File: src/rtl/serial_flow_alu.sv
// Bit-serial add/subtract unit: LSB-first operand streams, one-cycle result latency,
// per-word carry/borrow and zero flags with a word_done strobe.
module serial_flow_alu #(
  parameter  int WORD_W = 8,
  localparam int CNT_W  = $clog2(WORD_W)
) (
  input  logic clock,
  input  logic reset,
  input  logic line1,
  input  logic line2,
  input  logic valid,
  input  logic mode,
  output logic outp,
  output logic outp_valid,
  output logic overflw,
  output logic zero,
  output logic word_done,
  output logic busy
);

  logic [CNT_W-1:0] cnt;
  logic             c;
  logic             m;
  logic             za;

  logic first_bit;
  logic last_bit;
  logic me;
  logic ci;
  logic s;
  logic co;
  logic za_eff;

  // Mode and carry-in come straight from the port / zero on the first bit,
  // so a new word never depends on the previous one.
  always_comb begin
    first_bit = (cnt == '0);
    last_bit  = (cnt == CNT_W'(WORD_W - 1));
    me        = first_bit ? mode : m;
    ci        = first_bit ? 1'b0 : c;
    s         = line1 ^ line2 ^ ci;
    if (me)
      co = (~line1 & line2) | (~(line1 ^ line2) & ci);
    else
      co = (line1 & line2) | (ci & (line1 ^ line2));
    za_eff    = (first_bit | za) & ~s;
  end

  always_ff @(posedge clock) begin
    if (reset) begin
      cnt        <= '0;
      c          <= 1'b0;
      m          <= 1'b0;
      za         <= 1'b0;
      outp       <= 1'b0;
      outp_valid <= 1'b0;
      overflw    <= 1'b0;
      zero       <= 1'b0;
      word_done  <= 1'b0;
    end else begin
      outp_valid <= valid;
      word_done  <= 1'b0;
      if (valid) begin
        outp <= s;
        c    <= co;
        za   <= za_eff;
        if (first_bit)
          m <= mode;
        if (last_bit) begin
          cnt       <= '0;
          overflw   <= co;
          zero      <= za_eff;
          word_done <= 1'b1;
        end else begin
          cnt <= cnt + 1'b1;
        end
      end
    end
  end

  assign busy = (cnt != '0);

endmodule
File: config.mk
export PLATFORM = asap7
export DESIGN_NAME = serial_flow_alu
export DESIGN_NICKNAME = d
export VERILOG_FILES = /design/src/rtl/serial_flow_alu.sv
export SDC_FILE = /design/constraint.sdc
export NUM_CORES = 1
export LEC_CHECK = 0
export ABC_AREA = 0
export BUFFER_PORTS_ARGS = -buffer_cell BUFx3_ASAP7_75t_R
export CAP_MARGIN = 20
export CORE_MARGIN = 1
export CORE_UTILIZATION = 35
export CORNER = BC
export DETAILED_ROUTE_END_ITERATION = 8
export PLACE_DENSITY = 0.67
export SKIP_LAST_GASP = 1
export SLEW_MARGIN = 30
export SYNTH_ARGS = -nofsm -noshare
export SYNTH_HDL_FRONTEND = slang
export SYNTH_SLANG_ARGS = --single-unit
File: constraint.sdc
# times in ps, capacitances in fF
create_clock -name clock -period 210 [get_ports clock]
set_clock_uncertainty 15 [all_clocks]
set_input_delay 42 -clock clock [delete_from_list [all_inputs] [get_ports clock]]
set_output_delay 42 -clock clock [all_outputs]
set_load 1 [all_outputs]
==> impl_metrics.prom, run 1 <==
# TYPE chip_impl_metric gauge
chip_impl_metric{name="route.m3.wl",unit="um"} 50
chip_impl_info{name="critical_path.endpoint_type",value="flip-flop"} 1
chip_impl_metric{name="finalCoreUtilization",unit="%"} 48.4
chip_impl_metric{name="grt_use_total",unit="%"} 3.69
chip_impl_metric{name="cp.arrival",unit="ps"} 218
chip_impl_metric{name="max_cap_viol_count",unit=""} 0
chip_impl_info{name="setup_repair_after_global_routing_missed_its_margin",value="true"} 1
chip_impl_metric{name="timing.final.hold_violations",unit=""} 0
chip_impl_metric{name="swShare",unit="%"} 27.1
chip_impl_metric{name="floorplan.initialDensity",unit="%"} 35.9
chip_impl_metric{name="routability_congestion_estimate_from_global_placement",unit=""} 0.458
chip_impl_metric{name="yosys.area.top_type_share",unit="%"} 41.9
chip_impl_info{name="path_common_cell",value="OA211x2_ASAP7_75t_R"} 1
chip_impl_metric{name="final_max_slew_viol_count",unit=""} 0
chip_impl_info{name="worst_setup_path_start_kind",value="flip-flop"} 1
chip_impl_metric{name="floorplan.rows",unit=""} 17
chip_impl_info{name="dominantRegCellSynth",value="DFFHQNx1_ASAP7_75t_R"} 1
chip_impl_info{name="synthTopCellsByArea",value="DFFHQNx1_ASAP7_75t_R 42%, NAND2x1_ASAP7_75t_R 6.9%, INVx1_ASAP7_75t_R 6.3%"} 1
chip_impl_metric{name="final.setup.tns",unit="ps"} 0
chip_impl_metric{name="power.clock.fraction",unit="%"} 27.6
chip_impl_metric{name="internal_power",unit="mW"} 0.136
chip_impl_metric{name="achievable-frequency",unit="MHz"} 4870
chip_impl_metric{name="cts_htree_levels",unit=""} 1
chip_impl_metric{name="synth_sequential_area_ratio",unit="%"} 41.9
chip_impl_metric{name="largest_register_ffs",unit=""} 3
chip_impl_metric{name="required",unit="ps"} 223
chip_impl_metric{name="p_switching",unit="mW"} 0.0503
chip_impl_metric{name="die_footprint",unit="um2"} 44.6
chip_impl_metric{name="tightestPinTransition",unit="ps"} 58.4
chip_impl_metric{name="leakagePower",unit="nW"} 6.50
chip_impl_info{name="hold_class",value="in2reg"} 1
chip_impl_metric{name="vdd_ir_drop_max",unit="mV"} 4.10
chip_impl_metric{name="post_layout_total_power",unit="mW"} 0.186
chip_impl_metric{name="dpl_cell_area",unit="um2"} 10.0
chip_impl_metric{name="avgViaCountPerCell",unit=""} 4.54
chip_impl_metric{name="place.detailed.instances",unit=""} 107
chip_impl_metric{name="yosys.cell_types.count",unit=""} 21
chip_impl_metric{name="num_io_pins",unit=""} 12
chip_impl_metric{name="tritoncts_num_sinks",unit=""} 11
chip_impl_metric{name="drc_errors",unit=""} 0
chip_impl_metric{name="globalRouteOverflowTotal",unit=""} 0
chip_impl_metric{name="ys.warnings.count",unit=""} 1
chip_impl_metric{name="mappedNetlistNets",unit=""} 66
chip_impl_metric{name="finished_layout_cells",unit=""} 111
chip_impl_metric{name="synthesized_instance_count",unit=""} 58
chip_impl_info{name="worstPathCellList",value="AND3x4 > INVx6 > AND2x4 > FAx1 > NAND2x1 > OA211x2 > OR3x1 > OA211x2"} 1
chip_impl_metric{name="routed-via-count",unit=""} 504
chip_impl_metric{name="clkLatencyLatePin",unit="ps"} 29
chip_impl_metric{name="die_h",unit="um"} 6.68
chip_impl_info{name="outcome",value="completed"} 1
chip_impl_metric{name="drt-initial-drc-count",unit=""} 14
chip_impl_metric{name="crit_path_max_incr_delay",unit="ps"} 42
chip_impl_metric{name="io_buffer_count",unit=""} 11
chip_impl_metric{name="m4_wire_length",unit="um"} 14
chip_impl_metric{name="antenna_left",unit=""} 0
chip_impl_info{name="post_synth_most_frequent_cells",value="11 x DFFHQNx1_ASAP7_75t_R, 11 x INVx1_ASAP7_75t_R, 6 x NAND2x1_ASAP7_75t_R"} 1
chip_impl_metric{name="n_antenna_cell",unit=""} 0
chip_impl_info{name="leading_area_contributor_after_synthesis",value="DFFHQNx1_ASAP7_75t_R"} 1
chip_impl_info{name="cpMaxStageDelayCell",value="DFFHQNx1_ASAP7_75t_R"} 1
chip_impl_metric{name="layout.nets",unit=""} 86
chip_impl_metric{name="post_route_fraction_of_the_period_consumed_by_the_critical_path",unit="%"} 97.7
chip_impl_metric{name="drt-total-wl",unit="um"} 115
chip_impl_metric{name="wl_per_cell",unit="um"} 1.04
chip_impl_metric{name="ys_ff_latch",unit=""} 11
chip_impl_metric{name="ctsHoldBuffers",unit=""} 0
chip_impl_metric{name="pin_count_of_the_biggest_net_entering_global_routing",unit=""} 10
chip_impl_metric{name="cts.path.max_buffers",unit=""} 2
chip_impl_metric{name="dp_hpwl",unit="um"} 95.7
chip_impl_info{name="criticalPathCategory",value="reg2reg"} 1
chip_impl_info{name="cts_root_buffer",value="BUFx2_ASAP7_75t_R"} 1
chip_impl_metric{name="final_area",unit="um2"} 10.3
chip_impl_metric{name="cts_inserted_buffers",unit=""} 3
chip_impl_metric{name="first_global_vias",unit=""} 492
chip_impl_info{name="registers.top_by_ff_count",value="cnt"} 1
chip_impl_metric{name="synth_area_per_cell",unit="um2"} 0.132
chip_impl_metric{name="slew_headroom",unit="%"} 81.8
chip_impl_metric{name="min_period",unit="ps"} 205
chip_impl_metric{name="drive_above_1_share",unit="%"} 44.2
chip_impl_metric{name="cts_setup_buffers",unit=""} 0
chip_impl_metric{name="grt_first_pass_wirelength",unit="um"} 201
chip_impl_metric{name="share_of_power_burned_in_registers",unit="%"} 47.2
chip_impl_metric{name="ctsResizeCount",unit=""} 0
chip_impl_metric{name="floorplan.die.width",unit="um"} 6.68
chip_impl_info{name="tritoncts",value="built"} 1
chip_impl_metric{name="syn_to_final_growth",unit="%"} 34.7
chip_impl_metric{name="drt-m2-wl",unit="um"} 46
chip_impl_metric{name="design.core.area",unit="um2"} 21.3
chip_impl_metric{name="finalSetupViolCount",unit=""} 0
chip_impl_metric{name="power_per_cell_area",unit="nW/um2"} 18000
chip_impl_metric{name="clk_transition_reported_paths",unit="ps"} 16
chip_impl_metric{name="detailedRoute.firstPassIterationCount",unit=""} 2
chip_impl_metric{name="comb_power_share",unit="%"} 25.2
chip_impl_metric{name="critical_path.max_fanout",unit=""} 2
chip_impl_metric{name="postSynth.asyncResetShare",unit="%"} 0
chip_impl_metric{name="syn-cell-area",unit="um2"} 7.65
-- power by group through the flow --
stage / Combinational (mW) / Sequential (mW) / Clock (mW)
finish: 0.0468 / 0.0877 / 0.0514
global route: 0.0491 / 0.0878 / 0.0542
CTS: 0.0474 / 0.0877 / 0.0521
detailed placement: 0.0473 / 0.0903 / 0
global placement: 0.0471 / 0.0902 / 0
floorplan: 0.0315 / 0.0912 / 0
-- worst max-delay path, delay by kind of cell, from the launching register on --
kind | cells | cell delay [ps]
fa+ha+maj | 1 | 21
flops | 1 | 42
buf+inv | 1 | 5
compound gates | 2 | 52
simple gates | 4 | 66
-- path summary, 6_finish.rpt --
path | startpoint | end | slack [ps] | cells past startpoint
worst max-delay path | cnt[0] | c | 5 | 8
worst min-delay path | reset | word_done | 6 | 2
worst max register to register | cnt[0] | c | 5 | 8
worst min register to register | overflw | overflw | 31 | 2
-- per-layer routing --
metal	global-route usage (%)	share of wire (%)	up-vias
M4	2.33	12	5
M1	-	-	219
M3	6.32	43	17
M5	2.09	3.5	0
M7	0	0	-
M6	0	0	0
M2	7.64	40	263
-- kinds of logic after synthesis --
logic type / after synthesis / synth area share (%)
XOR/XNOR: 1 / 2.10
flip-flops: 11 / 41.9
AND/OR/NAND/NOR: 20 / 25.3
AO/OA/AOI/OAI: 10 / 15.0
buffers and inverters: 14 / 10.3
adder cells (fa/ha/maj): 2 / 5.33
-- metrics by stage --
stage / setup slack (ps) / hold WS, ps
floorplan: -10.4 / 24.7
global placement: -1.40 / 30.5
detailed placement: -1.85 / 30.9
CTS: 2.45 / 5.51
global route: -0.386 / 5.09
finish: 4.78 / 5.93
-- cells in the final DEF, fill, tap and decap left out --
cell type,count
BUFx3_ASAP7_75t_R,16
INVx1_ASAP7_75t_R,11
DFFHQNx1_ASAP7_75t_R,11
NAND2x1_ASAP7_75t_R,6
AND3x1_ASAP7_75t_R,5
OA211x2_ASAP7_75t_R,4
BUFx2_ASAP7_75t_R,4
OR3x1_ASAP7_75t_R,2
AOI21x1_ASAP7_75t_R,2
AND2x2_ASAP7_75t_R,2
FAx1_ASAP7_75t_R,2
AND3x4_ASAP7_75t_R,1
INVx6_ASAP7_75t_R,1
AND2x4_ASAP7_75t_R,1
INVx5_ASAP7_75t_R,1
OR4x2_ASAP7_75t_R,1
OR3x4_ASAP7_75t_R,1
OA21x2_ASAP7_75t_R,1
AO221x1_ASAP7_75t_R,1
XNOR2x2_ASAP7_75t_R,1
OAI21x1_ASAP7_75t_R,1
NOR2x1_ASAP7_75t_R,1
AO21x1_ASAP7_75t_R,1
-- cell type report --
type,count,area [um2]
clock buffers,4,0.292
fillers,127,11.0
flip-flops and latches,11,3.21
repair buffers,16,1.40
well taps,34,0.991
multi-input cells,33,3.72
inverters,13,0.700
Note: power is estimated with default switching activity, not from simulation.
==> run 2: changes to the inputs <==
CELL_PAD_IN_SITES_DETAIL_PLACEMENT = 2   (was default)
CELL_PAD_IN_SITES_GLOBAL_PLACEMENT = 2   (was default)
CORE_UTILIZATION = 30   (was 35)
PLACE_DENSITY = 0.82   (was 0.67)
==> run 2 against run 1 <==
Hold slack worse by 0.77 ps. Critical endpoint unchanged. Critical path type unchanged. Non-clock buffer count stayed put. Design area is 0.57% higher.
==> impl_metrics.prom, run 2 (same netlist as run 1, synthesis figures left out) <==
# TYPE chip_impl_metric gauge
chip_impl_metric{name="wl_per_cell",unit="um"} 1.33
chip_impl_metric{name="achievable-frequency",unit="MHz"} 4820
chip_impl_info{name="mostFrequentLayoutCells",value="16 x BUFx3_ASAP7_75t_R, 11 x INVx1_ASAP7_75t_R, 11 x DFFHQNx1_ASAP7_75t_R, 6 x NAND2x1_ASAP7_75t_R, 5 x AND3x1_ASAP7_75t_R"} 1
chip_impl_info{name="critical_path.endpoint_type",value="flip-flop"} 1
chip_impl_metric{name="n_antenna_cell",unit=""} 0
chip_impl_metric{name="internal_power",unit="mW"} 0.136
chip_impl_metric{name="dp_hpwl",unit="um"} 120
chip_impl_metric{name="antenna_left",unit=""} 0
chip_impl_info{name="tritoncts",value="built"} 1
chip_impl_metric{name="min_period",unit="ps"} 207
chip_impl_metric{name="cts_inserted_buffers",unit=""} 3
chip_impl_info{name="cpMaxStageDelayCell",value="DFFHQNx1_ASAP7_75t_R"} 1
chip_impl_metric{name="floorplan.die.width",unit="um"} 7.05
chip_impl_metric{name="critical_path.max_fanout",unit=""} 2
chip_impl_metric{name="io_buffer_count",unit=""} 11
chip_impl_metric{name="holdPathStages",unit=""} 2
chip_impl_metric{name="timing.final.hold_violations",unit=""} 0
chip_impl_metric{name="vdd_ir_drop_max",unit="mV"} 4.70
chip_impl_metric{name="max_cap_viol_count",unit=""} 0
chip_impl_metric{name="ff2ff_setup_slack",unit="ps"} 3
chip_impl_info{name="criticalPathCategory",value="reg2reg"} 1
chip_impl_metric{name="crit_path_max_incr_delay",unit="ps"} 42
chip_impl_info{name="min_to",value="word_done"} 1
chip_impl_info{name="outcome",value="completed"} 1
chip_impl_metric{name="cts.path.max_buffers",unit=""} 2
chip_impl_metric{name="timing.reg2reg.worst_path_depth",unit=""} 8
chip_impl_metric{name="drc_errors",unit=""} 0
chip_impl_metric{name="cts_htree_levels",unit=""} 1
chip_impl_info{name="hold_path_startpoint",value="reset"} 1
chip_impl_metric{name="first_global_vias",unit=""} 580
chip_impl_metric{name="design.core.area",unit="um2"} 24.4
chip_impl_metric{name="drt-initial-drc-count",unit=""} 25
chip_impl_metric{name="layout.nets",unit=""} 86
chip_impl_metric{name="post_layout_total_power",unit="mW"} 0.188
chip_impl_metric{name="post_route_fraction_of_the_period_consumed_by_the_critical_path",unit="%"} 98.8
chip_impl_metric{name="globalRouteOverflowTotal",unit=""} 0
chip_impl_info{name="cts_root_buffer",value="BUFx2_ASAP7_75t_R"} 1
chip_impl_info{name="hold_class",value="in2reg"} 1
chip_impl_metric{name="drive_above_1_share",unit="%"} 44.2
chip_impl_metric{name="clk_transition_reported_paths",unit="ps"} 16
chip_impl_metric{name="largest_register_ffs",unit=""} 3
chip_impl_metric{name="power.clock.fraction",unit="%"} 28.1
chip_impl_metric{name="die_footprint",unit="um2"} 49.7
chip_impl_metric{name="routed-via-count",unit=""} 535
chip_impl_metric{name="required",unit="ps"} 224
chip_impl_metric{name="ctsResizeCount",unit=""} 0
chip_impl_metric{name="final_area",unit="um2"} 10.4
chip_impl_info{name="crit-reg2reg-launch",value="cnt[2]"} 1
chip_impl_metric{name="swShare",unit="%"} 28.0
chip_impl_metric{name="avgViaCountPerCell",unit=""} 4.73
chip_impl_metric{name="routability_congestion_estimate_from_global_placement",unit=""} 0.457
chip_impl_metric{name="num_io_pins",unit=""} 12
chip_impl_info{name="path_common_cell",value="OA211x2_ASAP7_75t_R"} 1
chip_impl_metric{name="leakagePower",unit="nW"} 6.50
chip_impl_metric{name="clkLatencyLatePin",unit="ps"} 30
chip_impl_info{name="commonest_non_fill_non_tap_cell_in_the_layout",value="BUFx3_ASAP7_75t_R"} 1
chip_impl_metric{name="floorplan.initialDensity",unit="%"} 31.4
chip_impl_metric{name="grt_first_pass_wirelength",unit="um"} 258
chip_impl_metric{name="ctsHoldBuffers",unit=""} 0
chip_impl_metric{name="tightestPinTransition",unit="ps"} 61.2
chip_impl_metric{name="drt-total-wl",unit="um"} 150
chip_impl_metric{name="syn_to_final_growth",unit="%"} 35.4
chip_impl_metric{name="share_of_power_burned_in_registers",unit="%"} 46.5
chip_impl_metric{name="detailedRoute.firstPassIterationCount",unit=""} 2
chip_impl_metric{name="final_max_slew_viol_count",unit=""} 0
chip_impl_metric{name="slew_headroom",unit="%"} 80.9
chip_impl_info{name="worstPathCellList",value="AND3x4 > INVx6 > AND2x4 > FAx1 > NAND2x1 > OA211x2 > OR3x1 > OA211x2"} 1
chip_impl_metric{name="dpl_cell_area",unit="um2"} 9.99
chip_impl_metric{name="finalSetupViolCount",unit=""} 0
chip_impl_metric{name="pin_count_of_the_biggest_net_entering_global_routing",unit=""} 10
chip_impl_metric{name="power_per_cell_area",unit="nW/um2"} 18200
chip_impl_info{name="registers.top_by_ff_count",value="cnt"} 1
chip_impl_metric{name="cp.arrival",unit="ps"} 221
chip_impl_metric{name="p_switching",unit="mW"} 0.0528
chip_impl_metric{name="floorplan.rows",unit=""} 18
chip_impl_metric{name="die_h",unit="um"} 7.05
chip_impl_metric{name="tritoncts_num_sinks",unit=""} 11
chip_impl_info{name="setup_repair_after_global_routing_missed_its_margin",value="true"} 1
chip_impl_metric{name="grt_use_total",unit="%"} 4.39
chip_impl_info{name="worst_setup_path_start_kind",value="flip-flop"} 1
chip_impl_info{name="regToRegEndpoint",value="c"} 1
chip_impl_metric{name="fill_cells",unit=""} 161
chip_impl_metric{name="comb_power_share",unit="%"} 25.4
-- run 2: cell counts in the layout (fill, tap and decap cells not counted) --
No cell type changed its count.
-- run 2: worst max path at each step --
stage,from,end,slack [ps],depth (start not counted)
floorplan,cnt[0],c,-10,8
global placement,cnt[1],c,-9,8
detailed placement,cnt[1],c,-13,8
CTS,cnt[2],c,1,8
global route,cnt[2],c,-0.2,8
finish,cnt[2],c,3,8
-- run 2: stage by stage --
step                      TNS, ps  std cells  setup WS [ps]  utilization (%)  hold WS, ps
after global placement      -8.95        108          -8.95             40.9         30.4
after floorplan             -10.4         58          -10.4                -         24.7
after detailed placement    -12.6        108          -12.6             40.9         31.0
after CTS                       0        113           1.47             42.5         4.28
after global routing       -0.154        113         -0.154             42.5         2.35
final                           0        113           2.55             42.5         5.16
-- run 2: power groups by stage --
stage          clock network [mW]  logic [mW]  registers [mW]
3_3_place_gp                    0      0.0463          0.0906
5_1_grt                    0.0588      0.0501          0.0876
6_report                   0.0529      0.0479          0.0876
2_1_floorplan                   0      0.0315          0.0912
4_1_cts                    0.0542      0.0484          0.0876
3_5_place_dp                    0      0.0470          0.0906
-- run 2: worst max-delay path: cells and delay by family (launching register included) --
kind / cells / cell delay, ps
AOI/OAI and AO/OA: 2 / 52
DFF: 1 / 42
and+or+nand+nor: 4 / 68
adders and majority gates: 1 / 23
buffers and inverters: 1 / 5
-- run 2: layer usage --
layer | routed length [um] | vias up | GRT usage, %
M7 | 0 | - | 0
M6 | 0 | 0 | 0
M5 | 8 | 0 | 3.75
M4 | 7 | 7 | 1.67
M3 | 74 | 21 | 8.16
M2 | 58 | 288 | 8.20
M1 | - | 219 | -
-- run 2: final cells by class --
type	count	area, um2	area share [%]
clock buffer	4	0.292	2.81
inverter	13	0.700	6.75
multi-input combinational	33	3.72	35.9
sequential	11	3.21	30.9
tap	36	1.05	10.1
timing repair buffer	16	1.40	13.5
-- run 2: timing repair --
action / CTS / global route
endpoints found under the setup margin: 1 / 1
setup buffers: 1 / 0
cloned: 0 / 0
pin swaps: 0 / 1
==> run 3: changes to the inputs <==
RECOVER_POWER = 25   (was default)
==> run 3 against run 2 <==
First-iteration DRC count unchanged. Largest power group unchanged. Sequential cell count did not move. Power down 0.17%. Highest routed layer unchanged. Largest cell class unchanged. Design area decreased by 0.14%.
==> impl_metrics.prom, run 3 (same netlist as run 1, synthesis figures left out) <==
# TYPE chip_impl_metric gauge
chip_impl_metric{name="n_antenna_cell",unit=""} 0
chip_impl_metric{name="place_ws",unit="ps"} -12.6
chip_impl_metric{name="post_layout_total_power",unit="mW"} 0.188
chip_impl_metric{name="floorplan.initialDensity",unit="%"} 31.4
chip_impl_metric{name="grt_first_pass_wirelength",unit="um"} 258
chip_impl_info{name="criticalPathCategory",value="reg2reg"} 1
chip_impl_metric{name="final_area",unit="um2"} 10.4
chip_impl_metric{name="design.core.area",unit="um2"} 24.4
chip_impl_metric{name="max_cap_viol_count",unit=""} 0
chip_impl_metric{name="drt-initial-drc-count",unit=""} 25
chip_impl_info{name="crit-reg2reg-launch",value="cnt[2]"} 1
chip_impl_info{name="path_common_cell",value="OA211x2_ASAP7_75t_R"} 1
chip_impl_metric{name="m4_wire_length",unit="um"} 7
chip_impl_metric{name="detailedRoute.firstPassIterationCount",unit=""} 2
chip_impl_info{name="hold_class",value="in2reg"} 1
chip_impl_metric{name="avgViaCountPerCell",unit=""} 4.73
chip_impl_metric{name="clkLatencyLatePin",unit="ps"} 30
chip_impl_info{name="cp_top_family",value="simple AND/OR/NAND/NOR gates"} 1
chip_impl_metric{name="timing.reg2reg.worst_path_depth",unit=""} 8
chip_impl_info{name="commonest_non_fill_non_tap_cell_in_the_layout",value="BUFx3_ASAP7_75t_R"} 1
chip_impl_metric{name="clk_transition_reported_paths",unit="ps"} 16
chip_impl_metric{name="cp.arrival",unit="ps"} 221
chip_impl_metric{name="worst-path-buf-inv",unit=""} 1
chip_impl_metric{name="min_period",unit="ps"} 207
chip_impl_metric{name="holdPathStages",unit=""} 2
chip_impl_metric{name="cts_htree_levels",unit=""} 1
chip_impl_info{name="cts_root_buffer",value="BUFx2_ASAP7_75t_R"} 1
chip_impl_info{name="mostFrequentLayoutCells",value="15 x BUFx3_ASAP7_75t_R, 11 x INVx1_ASAP7_75t_R, 11 x DFFHQNx1_ASAP7_75t_R, 6 x NAND2x1_ASAP7_75t_R"} 1
chip_impl_metric{name="final_max_slew_viol_count",unit=""} 0
chip_impl_metric{name="drive_above_1_share",unit="%"} 44.2
chip_impl_metric{name="floorplan.die.width",unit="um"} 7.05
chip_impl_metric{name="globalRouteOverflowTotal",unit=""} 0
chip_impl_metric{name="leakagePower",unit="nW"} 6.47
chip_impl_metric{name="ff2ff_setup_slack",unit="ps"} 3
chip_impl_metric{name="power.clock.fraction",unit="%"} 28.1
chip_impl_metric{name="die_footprint",unit="um2"} 49.7
chip_impl_metric{name="dpl_cell_area",unit="um2"} 9.99
chip_impl_metric{name="floorplan.rows",unit=""} 18
chip_impl_metric{name="syn_to_final_growth",unit="%"} 35.2
chip_impl_metric{name="critical_path.max_fanout",unit=""} 2
chip_impl_metric{name="fill_cells",unit=""} 159
chip_impl_metric{name="finished_layout_cells",unit=""} 113
chip_impl_metric{name="cts.path.max_buffers",unit=""} 2
chip_impl_metric{name="achievable-frequency",unit="MHz"} 4820
chip_impl_metric{name="swShare",unit="%"} 28.1
chip_impl_metric{name="tightestPinTransition",unit="ps"} 61.2
chip_impl_metric{name="final.setup.worst_slack",unit="ps"} 2.52
chip_impl_metric{name="finalSetupViolCount",unit=""} 0
chip_impl_metric{name="share_of_power_burned_in_registers",unit="%"} 46.6
chip_impl_metric{name="p_switching",unit="mW"} 0.0528
chip_impl_metric{name="holdWs",unit="ps"} 5.16
chip_impl_metric{name="first_global_vias",unit=""} 580
chip_impl_metric{name="final.setup.tns",unit="ps"} 0
chip_impl_metric{name="required",unit="ps"} 224
chip_impl_metric{name="internal_power",unit="mW"} 0.135
chip_impl_metric{name="power_per_cell_area",unit="nW/um2"} 18200
chip_impl_metric{name="timing.final.hold_violations",unit=""} 0
chip_impl_metric{name="routed-via-count",unit=""} 535
chip_impl_info{name="startpoint",value="cnt[2]"} 1
chip_impl_info{name="cpMaxStageDelayCell",value="DFFHQNx1_ASAP7_75t_R"} 1
chip_impl_metric{name="cp.depth",unit=""} 8
chip_impl_metric{name="cts_inserted_buffers",unit=""} 3
chip_impl_metric{name="slew_headroom",unit="%"} 80.9
chip_impl_metric{name="drc_errors",unit=""} 0
chip_impl_metric{name="route.m3.wl",unit="um"} 74
chip_impl_metric{name="crit_path_max_incr_delay",unit="ps"} 42
chip_impl_metric{name="die_h",unit="um"} 7.05
chip_impl_metric{name="post_route_fraction_of_the_period_consumed_by_the_critical_path",unit="%"} 98.8
chip_impl_metric{name="ctsHoldBuffers",unit=""} 0
chip_impl_metric{name="finalCoreUtilization",unit="%"} 42.4
chip_impl_metric{name="pin_count_of_the_biggest_net_entering_global_routing",unit=""} 10
chip_impl_metric{name="tritoncts_num_sinks",unit=""} 11
chip_impl_metric{name="dp_hpwl",unit="um"} 120
chip_impl_metric{name="grt_use_total",unit="%"} 4.39
chip_impl_info{name="tritoncts",value="built"} 1
chip_impl_info{name="endpoint",value="c"} 1
chip_impl_metric{name="drt-m2-wl",unit="um"} 58
chip_impl_metric{name="num_io_pins",unit=""} 12
chip_impl_metric{name="vdd_ir_drop_max",unit="mV"} 4.70
chip_impl_metric{name="largest_register_ffs",unit=""} 3
chip_impl_info{name="outcome",value="completed"} 1
chip_impl_metric{name="place.detailed.instances",unit=""} 108
chip_impl_info{name="setup_repair_after_global_routing_missed_its_margin",value="true"} 1
chip_impl_info{name="worst_setup_path_start_kind",value="flip-flop"} 1
chip_impl_metric{name="drt-total-wl",unit="um"} 150
chip_impl_metric{name="comb_power_share",unit="%"} 25.3
chip_impl_info{name="registers.top_by_ff_count",value="cnt"} 1
chip_impl_metric{name="layout.nets",unit=""} 86
chip_impl_info{name="worstPathCellList",value="AND3x4 > INVx6 > AND2x4 > FAx1 > NAND2x1 > OA211x2 > OR3x1 > OA211x2"} 1
chip_impl_metric{name="routability_congestion_estimate_from_global_placement",unit=""} 0.457
chip_impl_metric{name="io_buffer_count",unit=""} 11
chip_impl_info{name="regToRegEndpoint",value="c"} 1
chip_impl_info{name="critical_path.endpoint_type",value="flip-flop"} 1
chip_impl_metric{name="antenna_left",unit=""} 0
chip_impl_metric{name="wl_per_cell",unit="um"} 1.33
==> run 3: routing by layer <==
layer / GRT usage [%] / share of wire [%] / up-vias
M1: - / - / 219
M2: 8.20 / 39 / 288
M3: 8.16 / 49 / 21
M4: 1.67 / 4.7 / 7
M5: 3.75 / 5.3 / 0
M6: 0 / 0 / 0
M7: 0 / 0 / -
==> run 3: how the worst min path moves through the flow <==
stage | start | to | slack (ps)
after floorplan | reset | word_done | 25
after global placement | overflw | overflw | 30
after detailed placement | overflw | overflw | 31
after CTS | reset | word_done | 4
after global routing | reset | word_done | 2
final | reset | word_done | 5
==> run 3: timing repair <==
| action | 4_1_cts | 5_1_grt |
|---|---|---|
| setup buffers | 1 | 0 |
| endpoints found under the setup margin | 1 | 1 |
| pin swaps | 0 | 1 |
| gates resized for setup | 0 | 0 |
==> run 3: power by group through the flow <==
stage | clock (mW) | combinational (mW) | sequential (mW)
2_1_floorplan | 0 | 0.0315 | 0.0912
3_3_place_gp | 0 | 0.0463 | 0.0906
3_5_place_dp | 0 | 0.0470 | 0.0906
4_1_cts | 0.0542 | 0.0484 | 0.0876
5_1_grt | 0.0588 | 0.0498 | 0.0876
6_report | 0.0529 | 0.0476 | 0.0876
==> run 3: layout make-up <==
class | instances | area [um2] | share of cell area [%]
Clock buffer | 4 | 0.292 | 2.82
Inverter | 13 | 0.700 | 6.76
Multi-Input combinational cell | 33 | 3.72 | 35.9
Sequential cell | 11 | 3.21 | 31.0
Tap cell | 36 | 1.05 | 10.1
Timing Repair Buffer | 16 | 1.39 | 13.4
